==> src/rtl/msdap_frame_rx_fifo.sv <==
// MSDAP serial frame receiver: CH-channel MSB-first deserialiser
// feeding a first-word-fall-through frame FIFO with zero-run sleep.
module msdap_frame_rx_fifo #(
  parameter  int CH       = 2,
  parameter  int W        = 16,
  parameter  int DEPTH    = 4,
  parameter  int ZERO_RUN = 800,
  localparam int CW       = $clog2(DEPTH + 1)
) (
  input  logic              Sclk,
  input  logic              Reset_n,
  input  logic              Frame,
  input  logic              bit_en,
  input  logic [CH-1:0]     Din,
  output logic              InReady,
  input  logic              rd_en,
  output logic              rd_valid,
  output logic [CH*W-1:0]   rd_data,
  output logic [CW-1:0]     fifo_count,
  output logic              overflow,
  output logic              framing_err,
  output logic              sleep
);

  localparam int BW = (W > 2) ? $clog2(W) : 1;
  localparam int PW = (DEPTH > 1) ? $clog2(DEPTH) : 1;
  localparam int ZW = $clog2(ZERO_RUN + 1);
  localparam int FW = CH * W;

  localparam logic [BW-1:0] BIT_TOP = BW'(W - 2);
  localparam logic [CW-1:0] CNT_MAX = CW'(DEPTH);
  localparam logic [CW-1:0] CNT_ONE = CW'(1);
  localparam logic [PW-1:0] PTR_END = PW'(DEPTH - 1);
  localparam logic [PW-1:0] PTR_ONE = PW'(1);
  localparam logic [ZW-1:0] Z_MAX   = ZW'(ZERO_RUN);
  localparam logic [ZW-1:0] Z_ONE   = ZW'(1);

  typedef enum logic {
    IDLE,
    SHIFT
  } state_e;

  state_e          state_q, state_d;
  logic [BW-1:0]   bitcnt_q, bitcnt_d;
  logic [FW-1:0]   sh_q, sh_d;
  logic [FW-1:0]   word, fresh;
  logic            done, ferr_set;

  logic [FW-1:0]   mem_q [DEPTH];
  logic [PW-1:0]   wptr_q, wptr_d;
  logic [PW-1:0]   rptr_q, rptr_d;
  logic [CW-1:0]   count_q, count_d;
  logic [FW-1:0]   head_q, head_d;
  logic            rdy_q, ovf_q, ferr_q, sleep_q;
  logic [ZW-1:0]   zcnt_q, zcnt_d;

  logic            zero, push_req, pop, push, full, fill_head;

  function automatic logic [PW-1:0] ptr_inc(input logic [PW-1:0] p);
    return (p == PTR_END) ? '0 : p + PTR_ONE;
  endfunction

  // word: completed shift incl. this bit; fresh: this bit as a new MSB
  always_comb begin
    for (int c = 0; c < CH; c++) begin
      word[c*W +: W]  = {sh_q[c*W +: W-1], Din[c]};
      fresh[c*W +: W] = {{(W-1){1'b0}}, Din[c]};
    end
  end

  always_comb begin
    state_d  = state_q;
    bitcnt_d = bitcnt_q;
    sh_d     = sh_q;
    done     = 1'b0;
    ferr_set = 1'b0;
    if (bit_en) begin
      unique case (state_q)
        IDLE: begin
          if (Frame) begin
            sh_d     = fresh;
            bitcnt_d = BIT_TOP;
            state_d  = SHIFT;
          end
        end
        SHIFT: begin
          if (Frame) begin
            ferr_set = 1'b1;
            sh_d     = fresh;
            bitcnt_d = BIT_TOP;
          end else begin
            sh_d = word;
            if (bitcnt_q == '0) begin
              done    = 1'b1;
              state_d = IDLE;
            end else begin
              bitcnt_d = bitcnt_q - 1'b1;
            end
          end
        end
        default: state_d = IDLE;
      endcase
    end
  end

  assign zero     = ~|word;
  assign push_req = done && !(sleep_q && zero);
  assign pop      = rd_en && (count_q != '0);
  assign full     = (count_q == CNT_MAX);
  assign push     = push_req && (!full || pop);

  always_comb begin
    count_d = count_q;
    if (push && !pop) count_d = count_q + CNT_ONE;
    else if (!push && pop) count_d = count_q - CNT_ONE;
  end

  assign wptr_d = push ? ptr_inc(wptr_q) : wptr_q;
  assign rptr_d = pop ? ptr_inc(rptr_q) : rptr_q;

  // FIFO drains to empty this edge, so the incoming word becomes head
  assign fill_head = push && (count_q == (pop ? CNT_ONE : '0));

  always_comb begin
    head_d = head_q;
    if (fill_head) head_d = word;
    else if (count_d != '0) head_d = mem_q[rptr_d];
  end

  always_comb begin
    zcnt_d = zcnt_q;
    if (done) begin
      if (!zero) zcnt_d = '0;
      else if (zcnt_q != Z_MAX) zcnt_d = zcnt_q + Z_ONE;
    end
  end

  always_ff @(posedge Sclk) begin
    if (push) mem_q[wptr_q] <= word;
  end

  always_ff @(posedge Sclk or negedge Reset_n) begin
    if (!Reset_n) begin
      state_q  <= IDLE;
      bitcnt_q <= '0;
      sh_q     <= '0;
      wptr_q   <= '0;
      rptr_q   <= '0;
      count_q  <= '0;
      head_q   <= '0;
      rdy_q    <= 1'b0;
      ovf_q    <= 1'b0;
      ferr_q   <= 1'b0;
      zcnt_q   <= '0;
      sleep_q  <= 1'b0;
    end else begin
      state_q  <= state_d;
      bitcnt_q <= bitcnt_d;
      sh_q     <= sh_d;
      wptr_q   <= wptr_d;
      rptr_q   <= rptr_d;
      count_q  <= count_d;
      head_q   <= head_d;
      rdy_q    <= (count_q < CNT_MAX);
      ovf_q    <= ovf_q | (push_req && !push);
      ferr_q   <= ferr_q | ferr_set;
      zcnt_q   <= zcnt_d;
      sleep_q  <= (zcnt_d == Z_MAX);
    end
  end

  assign InReady     = rdy_q;
  assign rd_valid    = (count_q != '0);
  assign rd_data     = head_q;
  assign fifo_count  = count_q;
  assign overflow    = ovf_q;
  assign framing_err = ferr_q;
  assign sleep       = sleep_q;

endmodule

==> config.mk <==
export PLATFORM = ihp-sg13g2
export DESIGN_NAME = msdap_frame_rx_fifo
export DESIGN_NICKNAME = d
export VERILOG_FILES = /design/src/rtl/msdap_frame_rx_fifo.sv
export SDC_FILE = /design/constraint.sdc
export NUM_CORES = 1
export LEC_CHECK = 0
export CAP_MARGIN = 40
export CORE_MARGIN = 18
export CORE_UTILIZATION = 30
export CTS_BUF_LIST = sg13g2_buf_4 sg13g2_buf_8
export CTS_CLUSTER_SIZE = 7
export DETAILED_ROUTE_END_ITERATION = 8
export DONT_BUFFER_PORTS = 1
export GPL_ROUTABILITY_DRIVEN = 0
export SLEW_MARGIN = 20
export SYNTH_ARGS = -nofsm -noshare
export SYNTH_HDL_FRONTEND = slang
export SYNTH_SLANG_ARGS = --single-unit
==> constraint.sdc <==
create_clock -name Sclk -period 1.4 [get_ports Sclk]
set_input_delay 0.14 -clock Sclk [delete_from_list [all_inputs] [get_ports Sclk]]
set_output_delay 0.14 -clock Sclk [all_outputs]
set_load 0.005 [all_outputs]
==> flow_metrics.py, run 1 <==
metrics = {
    "pwr": {
        "cellPowerDensity_nw_per_um2": 801,
        "total_leakage_power_nw": 2820,
        "ir_drop_worst_case_vdd_uv": 10200,
    },
    "floorplan": {
        "num_tap_cells": 0,
        "design.core.area_um2": 67100,
        "die_w_um": 298,
        "rows": 68,
        "ioPinCount": 47,
        "die-area_um2": 88600,
        "die_h_um": 298,
        "start_util_pct": 30.6,
    },
    "route": {
        "final_antenna_violating_net_count": 0,
        "detailroute.via_count": 8609,
        "routed_wire_length_per_instance_um": 29.3,
        "detail_route.drc_violations": 0,
        "detailedRoute.firstPassIterationCount": 5,
        "dr.first_iter.drc_count": 472,
        "avgViaCountPerCell": 6.34,
        "finalWirelength_um": 39800,
    },
    "grt": {
        "grt_first_pass_wirelength_um": 62400,
        "grt.busiest_layer": "Metal2",
        "grt_start_max_net_pins": 89,
        "grt_use_metal2_pct": 14.6,
        "groute.usage.overall_pct": 5.92,
        "globalRouteOverflowTotal": 0,
        "number_of_antenna_violations_at_the_first_check_in_global_routing": 1,
        "use_metal3_pct": 9.47,
        "grt_util_metal4_pct": 0.0918,
        "vias_in_the_first_global_route": 8934,
    },
    "cts": {
        "cts_made_buffers": 40,
        "cts_htree_levels": 3,
        "tritoncts": "built",
        "cts_root_buf": "buf_8",
        "clock_sinks": 216,
        "cts_max_path_buffers": 3,
        "clk_transition_reported_paths_ns": 0.03,
        "clk_latency_ns": 0.28,
    },
    "final_layout": {
        "areaGrowthSynthToFinish_pct": 20.6,
        "layout.cells.most_common_list": "nor3_1, dfrbpq_1, mux2_1",
        "layout.core_utilization_pct": 36.9,
        "most_frequent_standard_cell_in_the_layout_excluding_fill_and_tap_cells": "nor3_1",
        "final_area_um2": 24800,
        "nets": 1365,
        "diodes": 0,
        "post_route_cells_drive_above_1_share_pct": 14.4,
    },
    "sta": {
        "setup_viol": 161,
        "fmax_ghz": 0.637,
        "timing_max_transition_violations_final": 0,
        "unrepaired_setup_endpoints_after_global_routing": "true",
        "max_slew_margin_pct": 91.4,
        "clock_skew_ns": 0.00859,
        "final_hold_viol_count": 12,
        "drv_fanout": 0,
        "fin_ws_ns": -0.170,
        "timing_worst_slew_pin_value_ns": 0.215,
        "layout_worst_path_cycle_share_pct": 112,
        "setup_tns_after_final_layout_ns": -19.54,
        "final_period_minus_worst_setup_slack_ns": 1.57,
        "hold_slack_ns": -0.0125,
    },
    "place": {
        "post_dp_cell_area_um2": 22800,
        "post-dp-hpwl_um": 29200,
        "io_buffer_count": 0,
    },
    "yosys": {
        "seq_area_frac_synth_pct": 51.5,
        "area_fraction_in_and_or_nand_and_nor_cells_after_synthesis_pct": 20.3,
        "yosysUniqueCellTypes": 36,
        "synth-warning-count": 1,
        "postSynthRegisterBits": 216,
        "syn_avg_cell_area_um2": 19.1,
        "synth_xor_xnor_area_share_pct": 0.989,
        "syn_inst": 1076,
        "netlist.top_cell.by_area": "dfrbpq_1",
        "post-synth-top-area-fraction_pct": 51.5,
        "post_synth_main_area_contributors": "dfrbpq_1, mux2_1, nor3_1, nor4_1, buf_2",
        "dominant_combinational_cell_family_by_area_after_synthesis": "simple AND/OR/NAND/NOR gates",
        "syn_area_um2": 20500,
        "synth_compound_area_share_pct": 2.37,
        "post_synth_mux_area_share_pct": 17.2,
    },
    "run_status": {
        "outcome": "finished with violations",
        "violations": "hold timing, setup timing",
    },
    "critical_path": {
        "cp_data_arrival_time_ns": 1.72,
        "worst_ep_required_time_ns": 1.55,
        "endpoint_kind": "flip-flop",
        "worst_setup_path_start_kind": "flip-flop",
        "worstPathMaxFanout": 6,
        "criticalPathCategory": "flip-flop to flip-flop",
    },
    "run": {
        "cap_viol_max_count": 0,
    },
    "min_path": {
        "hp-class": "primary input to asynchronous set/reset pin",
    },
}
==> layout make-up <==
cell class | instances | area, um^2
clock buffers | 41 | 967
clock inverters | 1 | 5.44
fillers | 4121 | 42300
inverters | 36 | 196
multi-input cells | 697 | 8550
flip-flops and latches | 216 | 10600
tie cells | 128 | 929
repair buffers | 239 | 3540
==> critical path, cell delays in order (launching register included) <==
cell	delay, ns
dfrbpq_2	0.19
nor4_2	0.20
nand4_1	0.17
nor2_2	0.14
a21oi_2	0.13
nand3_1	0.11
buf_4	0.15
buf_2	0.10
mux2_1	0.16
mux2_1	0.11
==> power breakdown <==
group,internal (mW),switching [mW]
Clock,2.16,1.63
Sequential,9.20,0.326
Combinational,3.46,3.07
Total,14.8,5.03
==> state kept, by name (all words and copies together) (netlist names) <==
name / flops
bitcnt_q: 4
sh_q: 30
rd_data: 32
mem_q: 128
overflow: 1
state_q: 1
fifo_count: 3
sleep: 1
InReady: 1
rptr_q: 2
zcnt_q: 10
framing_err: 1
wptr_q: 2
==> timing repair <==
item                                    4_1_cts  5_1_grt
hold buffers                                  5        0
gates cloned                                  0        0
endpoints found under the setup margin      162      175
setup buffers                                21        7
resized for setup                            53       18
pin swaps                                    15       13
endpoints found under the hold margin        12        0
==> metal layers <==
metal	vias up	routed length, um
Metal5	-	47
Metal2	3931	21300
Metal3	206	17500
Metal4	4	957
Metal1	4468	-
==> cell usage after synthesis <==
| library cell | number |
|---|---|
| nor2b_1 | 5 |
| and2_2 | 1 |
| nor2b_2 | 1 |
| nand2b_1 | 10 |
| xor2_1 | 6 |
| and4_1 | 1 |
| nor3_1 | 264 |
| nor2_2 | 2 |
| and2_1 | 34 |
| a22oi_1 | 29 |
| buf_4 | 11 |
| mux2_2 | 2 |
| nor2_1 | 18 |
| nand3_1 | 5 |
| nand2_2 | 1 |
| nor4_2 | 2 |
| xnor2_1 | 8 |
| nand2_1 | 11 |
| nand4_1 | 3 |
| or2_1 | 3 |
| a21oi_1 | 4 |
| a21o_1 | 2 |
| mux2_1 | 193 |
| nand2b_2 | 1 |
| buf_2 | 52 |
| a21oi_2 | 2 |
| and3_1 | 1 |
| nor4_1 | 74 |
| o21ai_1 | 9 |
| buf_1 | 47 |
| dfrbpq_1 | 216 |
| nand3b_1 | 3 |
| nor3_2 | 2 |
| buf_8 | 16 |
| inv_1 | 36 |
| tiehi | 1 |
==> stage by stage <==
stage / std cells / total power [mW] / worst slack [ns]
after CTS: 1355 / 19.9 / -0.201
after global placement: 1288 / 15.9 / -0.226
final: 1358 / 19.8 / -0.170
after floorplan: 1203 / 13.8 / -0.0468
after global routing: 1358 / 20.9 / -0.273
after detailed placement: 1288 / 16.0 / -0.261
==> cells by family (layout without fill, tap and decap cells) <==
kind of cell,after synthesis,in the layout
other cells,1,128
compound gates,46,46
xor+xnor,14,14
simple gates,442,442
buf+inv,162,317
mux,195,195
flops,216,216
==> worst paths after layout <==
check	slack, ns	cells past startpoint	endpoint	startpoint
worst max-delay path	-0.17	9	rd_data[5]	sh_q[10]
worst min register to register	0.32	1	rptr_q[1]	rptr_q[1]
min in group Sclk	0.04	2	bitcnt_q[3]	Frame
worst min-delay path	-0.01	0	rd_data[25]	Reset_n
max in group asynchronous	1.30	0	bitcnt_q[3]	Reset_n
worst max register to register	-0.17	9	rd_data[5]	sh_q[10]
Power figures use the tool's default switching activity.
==> inputs of run 2 (changes only) <==
Settings changed: HOLD_SLACK_MARGIN set to 0.1.
==> run 2 against run 1 <==
  * The flow finishes with violations (setup timing)
  * Hold slack gained 0.015 ns
  * Clock power about the same
  * Cell area up 0.32%
  * Maximum frequency is essentially flat
  * Critical endpoint unchanged
  * First-iteration DRC count decreased by 7.4%
  * Setup slack about the same
  * Largest power group unchanged
  * Clock-buffer cell count did not move
  * Combinational power about the same
  * Clock skew up 0.00093 ns
==> flow_metrics.py, run 2 (synthesis results as in run 1) <==
metrics = {
    "run_status": {
        "outcome": "finished with violations",
        "violations": "setup timing",
    },
    "final_layout": {
        "flip_flop_count_of_the_largest_register_after_layout": 128,
        "areaGrowthSynthToFinish_pct": 21.0,
        "final_non_filler_cells": 1364,
        "post_route_cells_drive_above_1_share_pct": 14.3,
        "fillCellCount": 4118,
        "most_frequent_standard_cell_in_the_layout_excluding_fill_and_tap_cells": "nor3_1",
        "layout.cells.most_common_list": "nor3_1, dfrbpq_1, mux2_1",
        "diodes": 0,
        "nets": 1371,
        "registers.top_by_ff_count": "mem_q",
    },
    "sta": {
        "max_slew_margin_pct": 91.3,
        "final_hold_viol_count": 0,
        "timing_worst_slew_pin_value_ns": 0.217,
        "unrepaired_setup_endpoints_after_global_routing": "true",
        "clock_skew_ns": 0.00952,
        "setup_viol": 161,
        "fin_ws_ns": -0.170,
        "layout_worst_path_cycle_share_pct": 112,
        "hold_slack_ns": 0.00213,
        "timing_max_transition_violations_final": 0,
        "drv_fanout": 0,
        "setup_tns_after_final_layout_ns": -19.63,
        "fmax_ghz": 0.637,
        "final_period_minus_worst_setup_slack_ns": 1.57,
    },
    "cts": {
        "cts_made_buffers": 40,
        "clock_sinks": 216,
        "clk_transition_reported_paths_ns": 0.03,
        "cts_root_buf": "buf_8",
        "clk_latency_ns": 0.28,
        "cts_htree_levels": 3,
        "tritoncts": "built",
        "cts_max_path_buffers": 3,
    },
    "place": {
        "place_ws_ns": -0.261,
        "placed_cells": 1288,
        "io_buffer_count": 0,
        "post-dp-hpwl_um": 29200,
    },
    "grt": {
        "groute.usage.overall_pct": 5.95,
        "grt_start_max_net_pins": 73,
        "globalRouteOverflowTotal": 0,
        "number_of_antenna_violations_at_the_first_check_in_global_routing": 1,
        "vias_in_the_first_global_route": 8947,
        "grt_first_pass_wirelength_um": 62700,
    },
    "critical_path": {
        "worst_setup_path_start_kind": "flip-flop",
        "cp_data_arrival_time_ns": 1.73,
        "criticalPathCategory": "flip-flop to flip-flop",
        "endpoint_kind": "flip-flop",
        "ff2ff_path_depth": 9,
        "worst_setup_path_startpoint": "sh_q[10]",
        "critPathCapture": "rd_data[5]",
        "worst_ep_required_time_ns": 1.56,
        "critical_path.reg2reg.endpoint": "rd_data[5]",
        "reg2reg_from": "sh_q[10]",
        "worst-r2r-setup-slack_ns": -0.17,
        "worstPathMaxFanout": 6,
    },
    "floorplan": {
        "ioPinCount": 47,
        "die-area_um2": 88600,
        "die_h_um": 298,
        "design.core.area_um2": 67100,
        "start_util_pct": 30.6,
        "die_w_um": 298,
        "num_tap_cells": 0,
        "rows": 68,
    },
    "route": {
        "metal3WireLength_um": 17600,
        "detailroute.via_count": 8588,
        "wl_metal4_um": 1100,
        "avgViaCountPerCell": 6.30,
        "detail_route.drc_violations": 0,
        "wl_metal2_um": 21400,
        "dr.first_iter.drc_count": 437,
        "finalWirelength_um": 40100,
        "routed_wire_length_per_instance_um": 29.4,
        "detailedRoute.firstPassIterationCount": 5,
        "final_antenna_violating_net_count": 0,
    },
    "pwr": {
        "cellPowerDensity_nw_per_um2": 798,
        "ir_drop_worst_case_vdd_uv": 10100,
        "total_leakage_power_nw": 2820,
    },
    "run": {
        "cap_viol_max_count": 0,
    },
    "min_path": {
        "hp-class": "primary input to asynchronous set/reset pin",
    },
}
run 2: cell types whose count changed in the layout (fill, tap and decap cells not counted), sizes merged:
cell         before  now
buf             275  277
dlygate4sd3       5    9
run 2: critical path: stages (launching register included):
cell,delay (ns)
dfrbpq_2,0.19
nor4_2,0.21
nand4_1,0.17
nor2_2,0.13
a21oi_2,0.13
nand3_1,0.11
buf_4,0.15
buf_2,0.10
mux2_1,0.16
mux2_1,0.11
run 2: worst min path at each step:
stage | from | endpoint | cells past startpoint
after floorplan | Frame | bitcnt_q[0] | 1
after global placement | Frame | bitcnt_q[0] | 1
after detailed placement | Frame | bitcnt_q[0] | 1
after CTS | rd_en | overflow | 3
after global routing | rd_en | fifo_count[1] | 4
final | Reset_n | sh_q[22] | 0
run 2: area by class of cell:
type / instances / area, um^2 / area share, %
Sequential cell: 216 / 10600 / 42.6
Multi-Input combinational cell: 697 / 8550 / 34.4
Timing Repair Buffer: 245 / 3620 / 14.6
Clock buffer: 41 / 967 / 3.89
Tie cell: 128 / 929 / 3.74
Inverter: 36 / 196 / 0.788
Clock inverter: 1 / 5.44 / 0.0219
run 2: report_power, final:
part,internal [mW],switching (mW),total [mW]
combinational,3.47,3.06,6.53
sequential,9.20,0.325,9.52
clock,2.16,1.63,3.79
total,14.8,5.02,19.8
run 2: what timing repair did:
action,in CTS,in global routing
hold buffers,8,1
resized for setup,53,18
endpoints found under the setup margin,162,175
hold endpoints to repair,31,1
pin swaps,15,13
setup buffers,21,7
run 2: through the flow:
step,power [mW],cell area (um^2),utilization [%]
6_report,19.8,24900,37.0
5_1_grt,20.9,24900,37.0
4_1_cts,19.9,24700,36.8
3_5_place_dp,16.0,22800,33.9
3_3_place_gp,15.9,22800,33.9
2_1_floorplan,13.8,21600,-
run 2: routing by layer:
| metal | part of all wire [%] | vias up | track usage [%] |
|---|---|---|---|
| Metal4 | 2.7 | 0 | 0.0918 |
| Metal2 | 53 | 3872 | 14.7 |
| Metal3 | 44 | 232 | 9.54 |
| Metal5 | 0 | - | 0 |
| Metal1 | - | 4484 | - |
==> inputs of run 3 (changes only) <==
Settings changed: SETUP_SLACK_MARGIN set to 0.1.
==> run 3 against run 2 <==
  * The run still ends with setup timing unresolved
  * Sequential power about the same
  * Maximum frequency down 3.7%
  * Clock-buffer cell count unchanged
  * Non-clock buffer count up 6
  * Cell area down 0.20%
  * Largest power group unchanged
  * Sequential share of layout area up 0.084 points
  * Clock skew about the same
  * Hold slack better by 0.012 ns
  * Via count up 2.9%
  * Total power up 0.50%
  * Critical path depth up 5
==> flow_metrics.py, run 3 (synthesis results as in run 1) <==
metrics = {
    "critical_path": {
        "endpoint_kind": "flip-flop",
        "worstPathMaxFanout": 2,
        "cp_data_arrival_time_ns": 1.79,
        "criticalPathCategory": "flip-flop to flip-flop",
        "worst_ep_required_time_ns": 1.56,
        "worst_setup_path_start_kind": "flip-flop",
    },
    "floorplan": {
        "die_w_um": 298,
        "die_h_um": 298,
        "ioPinCount": 47,
        "design.core.area_um2": 67100,
        "rows": 68,
        "num_tap_cells": 0,
        "start_util_pct": 30.6,
        "die-area_um2": 88600,
    },
    "place": {
        "post-dp-hpwl_um": 28500,
        "post_dp_cell_area_um2": 22700,
        "io_buffer_count": 0,
        "place_ws_ns": -0.278,
    },
    "min_path": {
        "hp-class": "primary input to asynchronous set/reset pin",
    },
    "final_layout": {
        "layout.cells.most_common_list": "nor3_1, dfrbpq_1, mux2_1",
        "diodes": 0,
        "post_route_cells_drive_above_1_share_pct": 13.6,
        "nets": 1377,
        "flip_flop_count_of_the_largest_register_after_layout": 128,
        "registers.top_by_ff_count": "mem_q",
        "areaGrowthSynthToFinish_pct": 20.7,
        "final_area_um2": 24800,
        "most_frequent_standard_cell_in_the_layout_excluding_fill_and_tap_cells": "nor3_1",
    },
    "route": {
        "detailedRoute.firstPassIterationCount": 5,
        "wl_metal4_um": 1140,
        "metal3WireLength_um": 18700,
        "detail_route.drc_violations": 0,
        "final_antenna_violating_net_count": 0,
        "avgViaCountPerCell": 6.45,
        "dr.first_iter.drc_count": 569,
        "finalWirelength_um": 41000,
        "routed_wire_length_per_instance_um": 29.9,
        "detailroute.via_count": 8839,
        "wl_metal2_um": 21100,
    },
    "pwr": {
        "ir_drop_worst_case_vdd_uv": 7640,
        "cellPowerDensity_nw_per_um2": 804,
        "post-layout-total-power_mw": 19.9,
        "total_leakage_power_nw": 2830,
    },
    "grt": {
        "grt_start_max_net_pins": 81,
        "globalRouteOverflowTotal": 0,
        "number_of_antenna_violations_at_the_first_check_in_global_routing": 0,
        "groute.usage.overall_pct": 5.96,
        "grt_first_pass_wirelength_um": 62900,
        "vias_in_the_first_global_route": 8925,
    },
    "sta": {
        "fin_ws_ns": -0.229,
        "final_hold_viol_count": 0,
        "unrepaired_setup_endpoints_after_global_routing": "true",
        "setup_viol": 175,
        "timing_worst_slew_pin_value_ns": 0.267,
        "setup_tns_after_final_layout_ns": -24.64,
        "clock_skew_ns": 0.00920,
        "fmax_ghz": 0.614,
        "drv_fanout": 0,
        "timing_max_transition_violations_final": 0,
        "layout_worst_path_cycle_share_pct": 116,
        "final_period_minus_worst_setup_slack_ns": 1.63,
        "max_slew_margin_pct": 89.4,
    },
    "run_status": {
        "outcome": "finished with violations",
        "violations": "setup timing",
    },
    "cts": {
        "cts_made_buffers": 40,
        "tritoncts": "built",
        "cts_htree_levels": 3,
        "clock_sinks": 216,
        "clk_latency_ns": 0.28,
        "clk_transition_reported_paths_ns": 0.03,
        "cts_max_path_buffers": 3,
        "cts_root_buf": "buf_8",
    },
    "run": {
        "cap_viol_max_count": 0,
    },
}
==> run 3: repair_timing <==
item / CTS / global route
resized for setup: 40 / 27
pin swaps: 18 / 11
setup buffers: 21 / 13
hold endpoints to repair: 28 / 0
setup endpoints to repair: 172 / 177
hold buffers: 8 / 0
==> run 3: metrics by stage <==
step	hold WS, ns	instances	utilization (%)
floorplan	0.221	1203	-
global placement	0.234	1283	33.8
detailed placement	0.244	1285	33.8
CTS	0.105	1356	36.3
global route	0.106	1370	37.0
finish	0.0138	1370	37.0
==> run 3: layer usage <==
| metal | up-vias | GRT usage [%] | share of wire, % |
|---|---|---|---|
| Metal1 | 4491 | - | - |
| Metal2 | 4137 | 14.2 | 52 |
| Metal3 | 211 | 9.93 | 46 |
| Metal4 | 0 | 0.121 | 2.8 |
| Metal5 | - | 0 | 0 |
==> run 3: worst paths after layout <==
| kind | start | cells after the start | slack (ns) | end |
|---|---|---|---|---|
| min in group Sclk | rd_en | 3 | 0.13 | overflow |
| worst min register to register | rptr_q[1] | 1 | 0.33 | rptr_q[1] |
| worst max register to register | sh_q[25] | 14 | -0.23 | sleep |
| max in group asynchronous | Reset_n | 2 | 0.67 | rd_data[24] |
| worst min-delay path | Reset_n | 0 | 0.01 | sh_q[20] |
| worst max-delay path | sh_q[25] | 14 | -0.23 | sleep |
==> run 3: power by group <==
| group | switching, mW | internal [mW] | total [mW] |
|---|---|---|---|
| Clock | 1.64 | 2.16 | 3.80 |
| Combinational | 3.10 | 3.52 | 6.62 |
| Sequential | 0.332 | 9.19 | 9.53 |
==> run 3: worst max-delay path, cell delays in order (launching register included) <==
cell,delay (ns)
dfrbpq_2,0.19
nor4_2,0.14
nand4_1,0.22
nor2_2,0.14
buf_1,0.10
buf_1,0.07
buf_1,0.07
buf_1,0.07
buf_1,0.07
buf_1,0.07
buf_2,0.09
o21ai_1,0.07
nor3_2,0.08
a21o_1,0.10
nor3_1,0.04
==> run 3: layout make-up <==
| class | instances | area (um^2) |
|---|---|---|
| Clock inverter | 1 | 5.44 |
| Multi-Input combinational cell | 697 | 8570 |
| Timing Repair Buffer | 251 | 3550 |
| Clock buffer | 41 | 967 |
| Tie cell | 128 | 929 |
| Inverter | 36 | 196 |
| Sequential cell | 216 | 10600 |
| Fill cell | 4089 | 42300 |
